**config.mk**
```make
export PLATFORM = asap7
export DESIGN_NAME = mux_nx1_stream
export DESIGN_NICKNAME = d
export VERILOG_FILES = /design/src/rtl/mux_nx1_stream.sv
export SDC_FILE = /design/constraint.sdc
export NUM_CORES = 1
export LEC_CHECK = 0
export ABC_AREA = 1
export BUFFER_PORTS_ARGS = -buffer_cell BUFx3_ASAP7_75t_R
export CORE_UTILIZATION = 50
export CORNER = TC
export DETAILED_ROUTE_END_ITERATION = 8
export PLACE_DENSITY = 0.82
export SLEW_MARGIN = 20
export SYNTH_ARGS = -nofsm -noshare
export SYNTH_HDL_FRONTEND = slang
export SYNTH_SLANG_ARGS = --single-unit
```
**constraint.sdc**
```tcl
# times in ps, capacitances in fF
create_clock -name clk -period 360 [get_ports clk]
set_input_delay 18 -clock clk [delete_from_list [all_inputs] [get_ports clk]]
set_output_delay 18 -clock clk [all_outputs]
set_load 10 [all_outputs]
```
**src/rtl/mux_nx1_stream.sv**
```systemverilog
// N-input registered stream multiplexer with valid/ready handshake.
// An internal fixed-priority or round-robin arbiter picks the source; an optional lock holds the last grant.
module mux_nx1_stream #(
  parameter int BITWIDTH = 32,
  parameter int NCH      = 4,
  parameter int MODE     = 0,
  localparam int CW      = ($clog2(NCH) > 1) ? $clog2(NCH) : 1
) (
  input  logic                    clk,
  input  logic                    reset,
  input  logic [NCH-1:0]          in_valid,
  input  logic [NCH*BITWIDTH-1:0] in_data,
  output logic [NCH-1:0]          in_ready,
  input  logic                    lock,
  output logic                    out_valid,
  output logic [BITWIDTH-1:0]     out_data,
  output logic [CW-1:0]           out_sel,
  input  logic                    out_ready
);

  localparam logic [CW:0] NCH_W = (CW+1)'(NCH);

  logic                load_en_s;
  logic                found_s;
  logic [CW-1:0]       gidx_s;
  logic [CW:0]         sum_s;
  logic [CW:0]         cand_s;
  logic [BITWIDTH-1:0] gdata_s;
  logic [NCH-1:0]      in_ready_s;

  logic                out_valid_r;
  logic [BITWIDTH-1:0] out_data_r;
  logic [CW-1:0]       out_sel_r;
  logic [CW-1:0]       ptr_r;

  assign load_en_s = !out_valid_r | out_ready;

  // Arbiter: grant depends only on in_valid, ptr and lock; loops run farthest-first so the nearest candidate wins.
  always_comb begin
    found_s = 1'b0;
    gidx_s  = '0;
    sum_s   = '0;
    cand_s  = '0;
    if (lock && in_valid[ptr_r]) begin
      found_s = 1'b1;
      gidx_s  = ptr_r;
    end else if (MODE == 0) begin
      for (int i = NCH - 1; i >= 0; i--) begin
        found_s = found_s | in_valid[i];
        gidx_s  = in_valid[i] ? CW'(i) : gidx_s;
      end
    end else begin
      for (int k = NCH; k >= 1; k--) begin
        sum_s   = {1'b0, ptr_r} + (CW+1)'(k);
        cand_s  = (sum_s >= NCH_W) ? (sum_s - NCH_W) : sum_s;
        found_s = found_s | in_valid[cand_s[CW-1:0]];
        gidx_s  = in_valid[cand_s[CW-1:0]] ? cand_s[CW-1:0] : gidx_s;
      end
    end
  end

  // Data select and per-channel ready; ready is held low while reset is asserted.
  always_comb begin
    gdata_s    = '0;
    in_ready_s = '0;
    for (int i = 0; i < NCH; i++) begin
      gdata_s       = (gidx_s == CW'(i)) ? in_data[i*BITWIDTH +: BITWIDTH] : gdata_s;
      in_ready_s[i] = !reset & load_en_s & found_s & (gidx_s == CW'(i));
    end
  end

  // Output register and last-grant pointer.
  always_ff @(posedge clk or posedge reset) begin
    if (reset) begin
      out_valid_r <= 1'b0;
      out_data_r  <= '0;
      out_sel_r   <= '0;
      ptr_r       <= CW'(NCH - 1);
    end else if (load_en_s) begin
      if (found_s) begin
        out_valid_r <= 1'b1;
        out_data_r  <= gdata_s;
        out_sel_r   <= gidx_s;
        ptr_r       <= gidx_s;
      end else begin
        out_valid_r <= 1'b0;
      end
    end else begin
      out_valid_r <= out_valid_r;
    end
  end

  assign in_ready  = in_ready_s;
  assign out_valid = out_valid_r;
  assign out_data  = out_data_r;
  assign out_sel   = out_sel_r;

endmodule

```
==> flow_metrics.py, run 1 <==
metrics = {
    "die": {
        "row_count": 38,
        "start_util_pct": 51.6,
        "die_area_sq_um": 158,
        "dieWidth_um": 12.6,
        "core_area_sq_um": 108,
        "ioPinCount": 175,
        "dieHeight_um": 12.6,
    },
    "synthesis": {
        "ys_warn_count": 1,
        "synth_cell_types": 21,
        "synth_area_leaders": "DFFASRHQNx1 25%, AOI21x1 14%, NOR2x1 14%",
        "postSynth.asyncResetShare_pct": 100,
        "yosys_register_bits": 37,
        "synth_top_area_share_pct": 25.2,
        "syn_area_per_cell_sq_um": 0.116,
        "synthCells": 482,
        "yosys-top-cells-count": "142 x INVx1, 87 x NOR2x1, 67 x AOI21x1",
        "yosysMostFrequentCell": "INVx1",
        "synth_ff_type": "DFFASRHQNx1",
        "synth_top_cell_by_area": "DFFASRHQNx1",
        "seq_area_frac_synth_pct": 25.2,
        "synth_area_sq_um": 55.7,
    },
    "run_status": {
        "status": "finished, violations left",
        "violations": "hold timing",
    },
    "placement": {
        "place_congestion": 0.545,
        "dp_hpwl_um": 1220,
        "io_buffer_count": 174,
        "place_inst": 767,
        "dpl_cell_area_sq_um": 74.8,
    },
    "critical_path": {
        "r2r_cells": 12,
        "start_kind": "flip-flop",
        "crit_chain": "BUFx6f, OAI21x1, NOR2x1, OAI21x1, BUFx3, NAND2x1, AO21x1, INVx1, AND3x1, BUFx6f",
        "rrSetupSlack_ps": 10,
        "critPathCaptureType": "primary output",
        "cp.required_ps": 342,
        "worstSetupPathType": "reg2out",
        "endpoint": "in_ready[1]",
        "crit_path_top_delay_cell": "DFFASRHQNx1",
        "crit_fanout": 9,
        "cpPeakStageDelay_ps": 71,
        "r2r_end": "out_data[13]",
        "critPathLaunch": "ptr_r[0]",
        "r2r_start": "ptr_r[0]",
        "crit_arrival_ps": 339,
    },
    "clocking": {
        "clk_latency_ps": 55,
        "htree_num_levels": 2,
        "cts_buffer_depth": 2,
        "cts_tree": "done",
        "cts_buffers": 5,
        "clk_pin_slew_ps": 38,
        "root_buffer": "BUFx2",
        "clock_sinks": 37,
    },
    "timing": {
        "slew_viol_final": 0,
        "setup_violations": 0,
        "rsz0062_at_grt": "true",
        "fin_skew_ps": 6.34,
        "tightest_slew_ps": 124,
        "timing.fmax_ghz": 2.80,
        "min_period_ps": 357,
        "whs_ps": -0.350,
        "hold_viol_final": 1,
        "relSlewSlack_pct": 61.4,
        "period_share_pct": 99.1,
    },
    "pwr": {
        "power_density_nw_per_um2": 9300,
        "combinationalPowerShare_pct": 69.4,
        "power_frac_seq_pct": 20.4,
        "power_frac_clock_pct": 10.3,
        "p_leak_nw": 63.2,
        "switching_power_uw": 406,
        "vdd_drop_max_mv": 4.52,
        "p_int_uw": 397,
        "p_sw_share_pct": 50.5,
    },
    "global_routing": {
        "grt_pass1_wl_um": 2780,
        "grt_max_degree": 38,
        "grt_pass1_vias": 5758,
        "gr-usage-all-layers_pct": 13.6,
        "grt_overflow": 0,
    },
    "routing": {
        "wl_m2_um": 531,
        "drt_iter0_drc": 91,
        "m4RoutedLength_um": 201,
        "dr.pass1.iters": 3,
        "vias_per_cell": 6.21,
        "wl_m3_um": 913,
        "finalWirelength_um": 1770,
        "route.vias.total": 5646,
        "drc": 0,
        "drt-wirelength-per-cell_um": 1.95,
        "ant_nets": 0,
    },
    "layout": {
        "num_antenna_cells": 0,
        "fin_area_sq_um": 86.3,
        "multiInputGateArea_sq_um": 33.0,
        "drive_gt1_share_pct": 42.5,
        "nFillCells": 484,
        "nNetsFinal": 968,
        "seq_area_sq_um": 14.0,
        "fin_cells": 909,
        "area_growth_pct": 54.8,
    },
    "min_path": {
        "hold_path_class": "in2reg",
    },
    "flow_run": {
        "maxCapViolCount": 0,
    },
}
[stage by stage]
| stage | utilization (%) | TNS, ps | hold slack [ps] | setup slack (ps) | power, mW |
|---|---|---|---|---|---|
| global placement | 69.2 | 0 | 38.6 | 17.7 | 0.656 |
| detailed placement | 69.2 | 0 | 39.1 | 8.88 | 0.661 |
| floorplan | - | 0 | 27.0 | 5.37 | 0.541 |
| CTS | 78.5 | -4.54 | 0.0461 | -4.54 | 0.782 |
| finish | 79.9 | 0 | -0.350 | 3.30 | 0.803 |
| global route | 79.9 | -29.7 | 0.0508 | -9.21 | 0.828 |
[sequential cells by signal (all words and copies together), names as in the netlist]
signal	cells
out_valid	1
ptr_r	2
out_sel	2
out_data	32
[layer usage]
metal	share of wire (%)	track usage (%)	vias up
M2	30	27.3	2897
M4	11	3.25	134
M3	52	29.1	464
M1	-	-	2151
M6	0	0	0
M7	0	0	-
M5	7.1	6.51	0
[power by group through the flow]
stage	clock (mW)	combinational, mW	sequential (mW)
2_1_floorplan	0	0.374	0.167
3_3_place_gp	0	0.489	0.167
3_5_place_dp	0	0.493	0.168
4_1_cts	0.0834	0.535	0.163
5_1_grt	0.0867	0.576	0.165
6_report	0.0824	0.557	0.164
[worst min path at each step]
| stage | start | end | cells after the start |
|---|---|---|---|
| after global routing | in_data[63] | out_data[31] | 5 |
| after floorplan | in_data[0] | out_data[0] | 2 |
| after global placement | reset | out_data[9] | 2 |
| after detailed placement | reset | out_data[9] | 2 |
| final | in_data[64] | out_data[0] | 5 |
| after CTS | in_data[33] | out_data[1] | 5 |
[layout by cell type, fill, tap and decap left out]
cell type,synthesis,layout
DFFASRHQNx1,37,37
AND2x2,3,3
NAND2x2,2,3
OR4x1,1,1
INVx4,1,1
OAI21x1,6,6
BUFx4f,0,2
INVx2,2,4
AOI211x1,42,42
NAND2x1,8,7
BUFx6f,4,8
BUFx2,15,125
AOI21x1,67,67
OR2x2,1,1
NOR3x1,43,43
BUFx3,7,203
AND3x1,4,4
NOR2x1,87,87
INVx3,0,1
BUFx10,0,2
TIEHIx1,1,37
AO21x1,8,8
OR3x1,1,1
INVx1,142,139
BUFx12f,0,1
[cells by family after synthesis]
group,synth area share (%)
DFF,25.2
other,0.0785
AOI/OAI and AO/OA,29.7
and+or+nand+nor,29.4
buffers and inverters,15.6
[what timing repair did]
| action | CTS | global route |
|---|---|---|
| endpoints found under the hold margin | 47 | 2 |
| setup buffers | 5 | 11 |
| endpoints found under the setup margin | 4 | 26 |
| hold buffers | 117 | 2 |
| pin swaps | 2 | 5 |
| resized for setup | 6 | 14 |
[cell type report]
class,instances,area share [%]
Clock buffer,8,0.980
Tie cell,37,1.88
Tap cell,76,2.57
Inverter,145,7.50
Sequential cell,37,16.3
Multi-Input combinational cell,273,38.3
Timing Repair Buffer,333,32.6
[critical path: cells and delay by family (launching register included)]
family                 cells  cell delay (ps)
AND/OR/NAND/NOR            3               57
flip-flops                 1               71
AO/OA/AOI/OAI              3               57
buffers and inverters      4               94
(Power assumes the default switching activity.)
==> run 2: changes to the inputs <==
Settings changed: PLACE_DENSITY 0.82 to not set, PLACE_DENSITY_LB_ADDON set to 0.15.
==> run 2 against run 1 <==
Net effect:
- the run ends with setup timing unresolved
- power is 3.4% lower
- final area is 1.0% higher
- clock skew is 0.65 ps lower
- global-route usage is 0.56 points lower
- register-to-register slack worse by 15 ps
- hold slack better by 1.1 ps
- clock-buffer cell count is 1 lower
- non-clock buffer count is 17 higher
- combinational power is 3% lower
- wire length is 5.0% lower
- via count hardly changed
- flip-flop and latch count stayed put
- largest power group unchanged
==> flow_metrics.py, run 2 (synthesized netlist as in run 1, its figures left out) <==
metrics = {
    "critical_path": {
        "worstSetupPathType": "reg2out",
        "cp.required_ps": 342,
        "r2r_start": "ptr_r[0]",
        "r2r_end": "out_data[2]",
        "critPathCaptureType": "primary output",
        "crit_arrival_ps": 357,
        "r2r_cells": 13,
        "start_kind": "flip-flop",
        "crit_fanout": 5,
        "rrSetupSlack_ps": -6,
    },
    "timing": {
        "setup_ws_ps": -14.9,
        "min_period_ps": 375,
        "setup_violations": 9,
        "whs_ps": 0.794,
        "timing.fmax_ghz": 2.67,
        "hold_viol_final": 0,
        "rsz0062_at_grt": "true",
        "tns_ps": -42.9,
        "fin_skew_ps": 5.69,
        "period_share_pct": 104,
        "relSlewSlack_pct": 49.9,
        "tightest_slew_ps": 160,
        "slew_viol_final": 0,
    },
    "min_path": {
        "hold_path_class": "in2reg",
        "min_to": "out_data[14]",
        "hold_depth": 5,
        "min_from": "in_data[14]",
    },
    "clocking": {
        "htree_num_levels": 2,
        "clock_sinks": 37,
        "cts_buffer_depth": 2,
        "root_buffer": "BUFx2",
        "cts_buffers": 5,
        "cts_tree": "done",
        "clk_latency_ps": 55,
        "clk_pin_slew_ps": 37,
    },
    "layout": {
        "nFillCells": 513,
        "largest_register_ffs": 32,
        "final_util_pct": 80.7,
        "nNetsFinal": 985,
        "final_common_cell": "BUFx3",
        "fin_cells": 926,
        "drive_gt1_share_pct": 43.8,
        "seq_area_sq_um": 14.0,
        "fin_area_sq_um": 87.2,
        "num_antenna_cells": 0,
        "area_growth_pct": 56.4,
        "final_cell_mix": "210 x BUFx3, 140 x BUFx2, 139 x INVx1",
        "multiInputGateArea_sq_um": 33.1,
    },
    "pwr": {
        "total_power_uw": 775,
        "power_density_nw_per_um2": 8890,
        "p_leak_nw": 63.8,
        "vdd_drop_max_mv": 4.53,
    },
    "placement": {
        "place_inst": 769,
        "dp_hpwl_um": 1190,
        "io_buffer_count": 174,
        "place_worst_setup_slack_ps": 4.16,
        "dpl_cell_area_sq_um": 75.0,
        "place_congestion": 0.550,
    },
    "die": {
        "dieHeight_um": 12.6,
        "die_area_sq_um": 158,
        "row_count": 38,
        "core_area_sq_um": 108,
        "ioPinCount": 175,
        "start_util_pct": 51.6,
        "dieWidth_um": 12.6,
    },
    "routing": {
        "ant_nets": 0,
        "drc": 0,
        "finalWirelength_um": 1680,
        "vias_per_cell": 6.10,
        "dr.pass1.iters": 3,
        "route.vias.total": 5648,
        "drt-wirelength-per-cell_um": 1.82,
        "drt_iter0_drc": 45,
    },
    "global_routing": {
        "gr-usage-all-layers_pct": 13.0,
        "grt_overflow": 0,
        "grt_pass1_wl_um": 2690,
        "grt_max_degree": 38,
        "grt_pass1_vias": 5767,
    },
    "run_status": {
        "violations": "setup timing",
        "status": "finished, violations left",
    },
    "flow_run": {
        "maxCapViolCount": 0,
    },
}
## run 2: changes by cell type in the layout (fill, tap and decap cells not counted)
cell | previous run | this run
BUFx3 | 203 | 210
BUFx6f | 8 | 5
INVx3 | 1 | 2
BUFx8 | 0 | 1
BUFx10 | 2 | 1
NAND2x2 | 3 | 4
BUFx2 | 125 | 140
NAND2x1 | 7 | 6
BUFx4f | 2 | 0
BUFx12f | 1 | 0
## run 2: worst max-delay path: stages, from the launching register on
cell and delay [ps]:
DFFASRHQNx1 86, BUFx3 31, AND2x2 21, OAI21x1 11, AOI21x1 30, NAND2x1 23
AO21x1 28, INVx1 13, AND3x1 31, BUFx6f 26
## run 2: report_power, final
group          internal (mW)  switching, mW  total [mW]
logic                  0.195          0.346       0.541
clock network         0.0273         0.0427      0.0700
registers              0.153         0.0108       0.164
total                  0.376          0.399       0.775
## run 2: how the worst max path moves through the flow
stage | startpoint | to | slack, ps | cells past startpoint
after floorplan | ptr_r[1] | in_ready[3] | 5 | 8
after global placement | ptr_r[0] | out_data[17] | 14 | 10
after detailed placement | ptr_r[0] | out_data[31] | 4 | 10
after CTS | ptr_r[0] | in_ready[1] | -8 | 10
after global routing | ptr_r[0] | in_ready[1] | -27 | 10
final | ptr_r[0] | in_ready[1] | -15 | 9
## run 2: layer usage
| metal | share of wire, % | vias up | global-route usage, % | wire (um) |
|---|---|---|---|---|
| M1 | - | 2185 | - | - |
| M2 | 32 | 2914 | 26.4 | 533 |
| M3 | 50 | 417 | 27.6 | 849 |
| M4 | 9.9 | 128 | 3.30 | 166 |
| M5 | 8.0 | 4 | 6.23 | 134 |
| M6 | 0 | 0 | 0 | 0 |
| M7 | 0 | - | 0 | 0 |
## run 2: layout make-up
class                   instances  share of cell area [%]
repair buffers                350                    33.4
clock inverters                 1                  0.0836
flip-flops and latches         37                    16.1
inverters                     145                    7.43
well taps                      76                    2.54
tie cells                      37                    1.86
clock buffers                   7                   0.703
multi-input cells             273                    37.9
## run 2: repair_timing
item,CTS,global route
endpoints found under the setup margin,4,20
gates resized for setup,12,1
hold buffers,126,8
hold endpoints to repair,57,8
setup buffers,15,0
pin swaps,8,1
==> run 3: changes to the inputs <==
Settings changed: SETUP_SLACK_MARGIN set to 20.0.
==> run 3 against run 2 <==
Net effect:
- the run ends with hold timing, setup timing unresolved
- global-route usage rose by 0.87 points
- wire length rose by 12%
- via count rose by 3.4%
- sequential share of layout area fell by 0.79 points
- clock power rose by 6.9%
- core utilization rose by 4.2 points
- critical path depth did not move
- clock-buffer cell count fell by 1
- power rose by 6.2%
- first-iteration DRC count rose by 8.9%
- non-clock buffer count rose by 27
- final cell count rose by 2.9%
==> flow_metrics.py, run 3 (synthesized netlist as in run 1, its figures left out) <==
metrics = {
    "routing": {
        "ant_nets": 0,
        "drt-wirelength-per-cell_um": 1.98,
        "vias_per_cell": 6.13,
        "m4RoutedLength_um": 217,
        "finalWirelength_um": 1890,
        "route.vias.total": 5838,
        "wl_m3_um": 970,
        "dr.pass1.iters": 3,
        "drc": 0,
        "wl_m2_um": 559,
        "drt_iter0_drc": 49,
    },
    "layout": {
        "multiInputGateArea_sq_um": 34.0,
        "final_common_cell": "BUFx3",
        "num_antenna_cells": 0,
        "seq_area_sq_um": 14.0,
        "area_growth_pct": 64.5,
        "nFillCells": 428,
        "largest_register_ffs": 32,
        "drive_gt1_share_pct": 47.4,
        "nNetsFinal": 1012,
        "final_cell_mix": "199 x BUFx3, 163 x BUFx2, 139 x INVx1",
    },
    "critical_path": {
        "critPathCaptureType": "primary output",
        "worstSetupPathType": "reg2out",
        "crit_arrival_ps": 345,
        "cp.required_ps": 342,
        "start_kind": "flip-flop",
        "r2r_cells": 12,
        "crit_fanout": 8,
    },
    "global_routing": {
        "grt_pass1_wl_um": 2830,
        "grt_overflow": 0,
        "gr-usage-all-layers_pct": 13.9,
        "grt_pass1_vias": 5975,
        "grt_max_degree": 44,
    },
    "timing": {
        "hold_viol_final": 2,
        "slew_viol_final": 0,
        "timing.fmax_ghz": 2.75,
        "setup_violations": 1,
        "whs_ps": -1.46,
        "period_share_pct": 101,
        "rsz0062_at_grt": "true",
        "tns_ps": -3.16,
        "setup_ws_ps": -3.16,
        "relSlewSlack_pct": 68.9,
        "min_period_ps": 363,
        "tightest_slew_ps": 99.6,
        "fin_skew_ps": 5.30,
    },
    "die": {
        "start_util_pct": 51.6,
        "dieHeight_um": 12.6,
        "row_count": 38,
        "dieWidth_um": 12.6,
        "ioPinCount": 175,
        "die_area_sq_um": 158,
        "core_area_sq_um": 108,
    },
    "placement": {
        "place_congestion": 0.537,
        "io_buffer_count": 174,
        "dp_hpwl_um": 1200,
    },
    "min_path": {
        "hold_depth": 5,
        "hold_path_class": "in2reg",
    },
    "clocking": {
        "cts_buffers": 5,
        "clock_sinks": 37,
        "clk_latency_ps": 56,
        "cts_tree": "done",
        "cts_buffer_depth": 2,
        "root_buffer": "BUFx2",
        "htree_num_levels": 2,
        "clk_pin_slew_ps": 39,
    },
    "flow_run": {
        "maxCapViolCount": 0,
    },
    "pwr": {
        "power_density_nw_per_um2": 8980,
        "vdd_drop_max_mv": 4.11,
        "p_leak_nw": 70.1,
    },
    "run_status": {
        "violations": "hold timing, setup timing",
        "status": "finished, violations left",
    },
}
-- run 3: changes by cell type in the layout (fill, tap and decap cells not counted), moves of 3 or more --
cell and delta:
BUFx2 +23, NOR2x1 -13, NOR2x2 +13, BUFx3 -11, BUFx6f +6, BUFx12f +5, AND3x1 -4, AND3x2 +3
-- run 3: metal layers --
| layer | part of all wire (%) | vias up | track usage, % |
|---|---|---|---|
| M7 | 0 | - | 0 |
| M1 | - | 2239 | - |
| M6 | 0 | 0 | 0 |
| M5 | 7.6 | 0 | 6.13 |
| M4 | 11 | 143 | 3.75 |
| M3 | 51 | 469 | 30.7 |
| M2 | 30 | 2987 | 26.8 |
-- run 3: cell type report --
| type | instances | share of cell area (%) |
|---|---|---|
| clock buffers | 6 | 0.620 |
| clock inverters | 2 | 0.159 |
| inverters | 145 | 7.08 |
| multi-input cells | 273 | 37.1 |
| flip-flops and latches | 37 | 15.3 |
| well taps | 76 | 2.42 |
| tie cells | 37 | 1.77 |
| repair buffers | 377 | 35.6 |
-- run 3: what timing repair did --
item / CTS / global route
pin swaps: 7 / 23
resized for setup: 20 / 36
endpoints found under the hold margin: 42 / 3
cloned: 0 / 4
endpoints found under the setup margin: 6 / 35
setup buffers: 11 / 4
hold buffers: 153 / 5
-- run 3: power breakdown --
part           internal (mW)  total, mW  switching (mW)
combinational          0.221      0.585           0.365
sequential             0.153      0.163         0.00982
clock                 0.0281     0.0748          0.0467
total                  0.402      0.823           0.421
-- run 3: per-stage QoR --
| stage | instance area [sq um] | power (mW) | setup WS, ps | std cells | util, % |
|---|---|---|---|---|---|
| floorplan | 57.5 | 0.542 | 17.9 | 518 | - |
| finish | 91.6 | 0.823 | -3.16 | 953 | 84.8 |
| global route | 91.6 | 0.846 | -12.4 | 953 | 84.8 |
| global placement | 75.1 | 0.657 | 34.1 | 768 | 69.5 |
| CTS | 88.7 | 0.781 | 2.18 | 940 | 82.1 |
| detailed placement | 75.1 | 0.661 | 23.0 | 768 | 69.5 |
-- run 3: worst max-delay path, stage by stage (launching register included) --
cell and delay (ps):
DFFASRHQNx1 65, BUFx6f 26, OR2x2 23, NAND2x1 10, AOI21x1 36, NAND2x2 27
AO21x1 32, INVx2 13, AND3x2 29, BUFx6f 23
-- run 3: path summary, 6_finish.rpt --
| kind | from | end | slack, ps |
|---|---|---|---|
| worst max-delay path | ptr_r[0] | in_ready[0] | -3 |
| worst min-delay path | in_data[36] | out_data[4] | -1 |
| worst max register to register | ptr_r[0] | out_data[19] | 22 |
| worst min register to register | out_data[17] | out_data[17] | 68 |
| max in group asynchronous | reset | out_data[19] | 262 |
| min in group asynchronous | reset | out_data[4] | 0.4 |
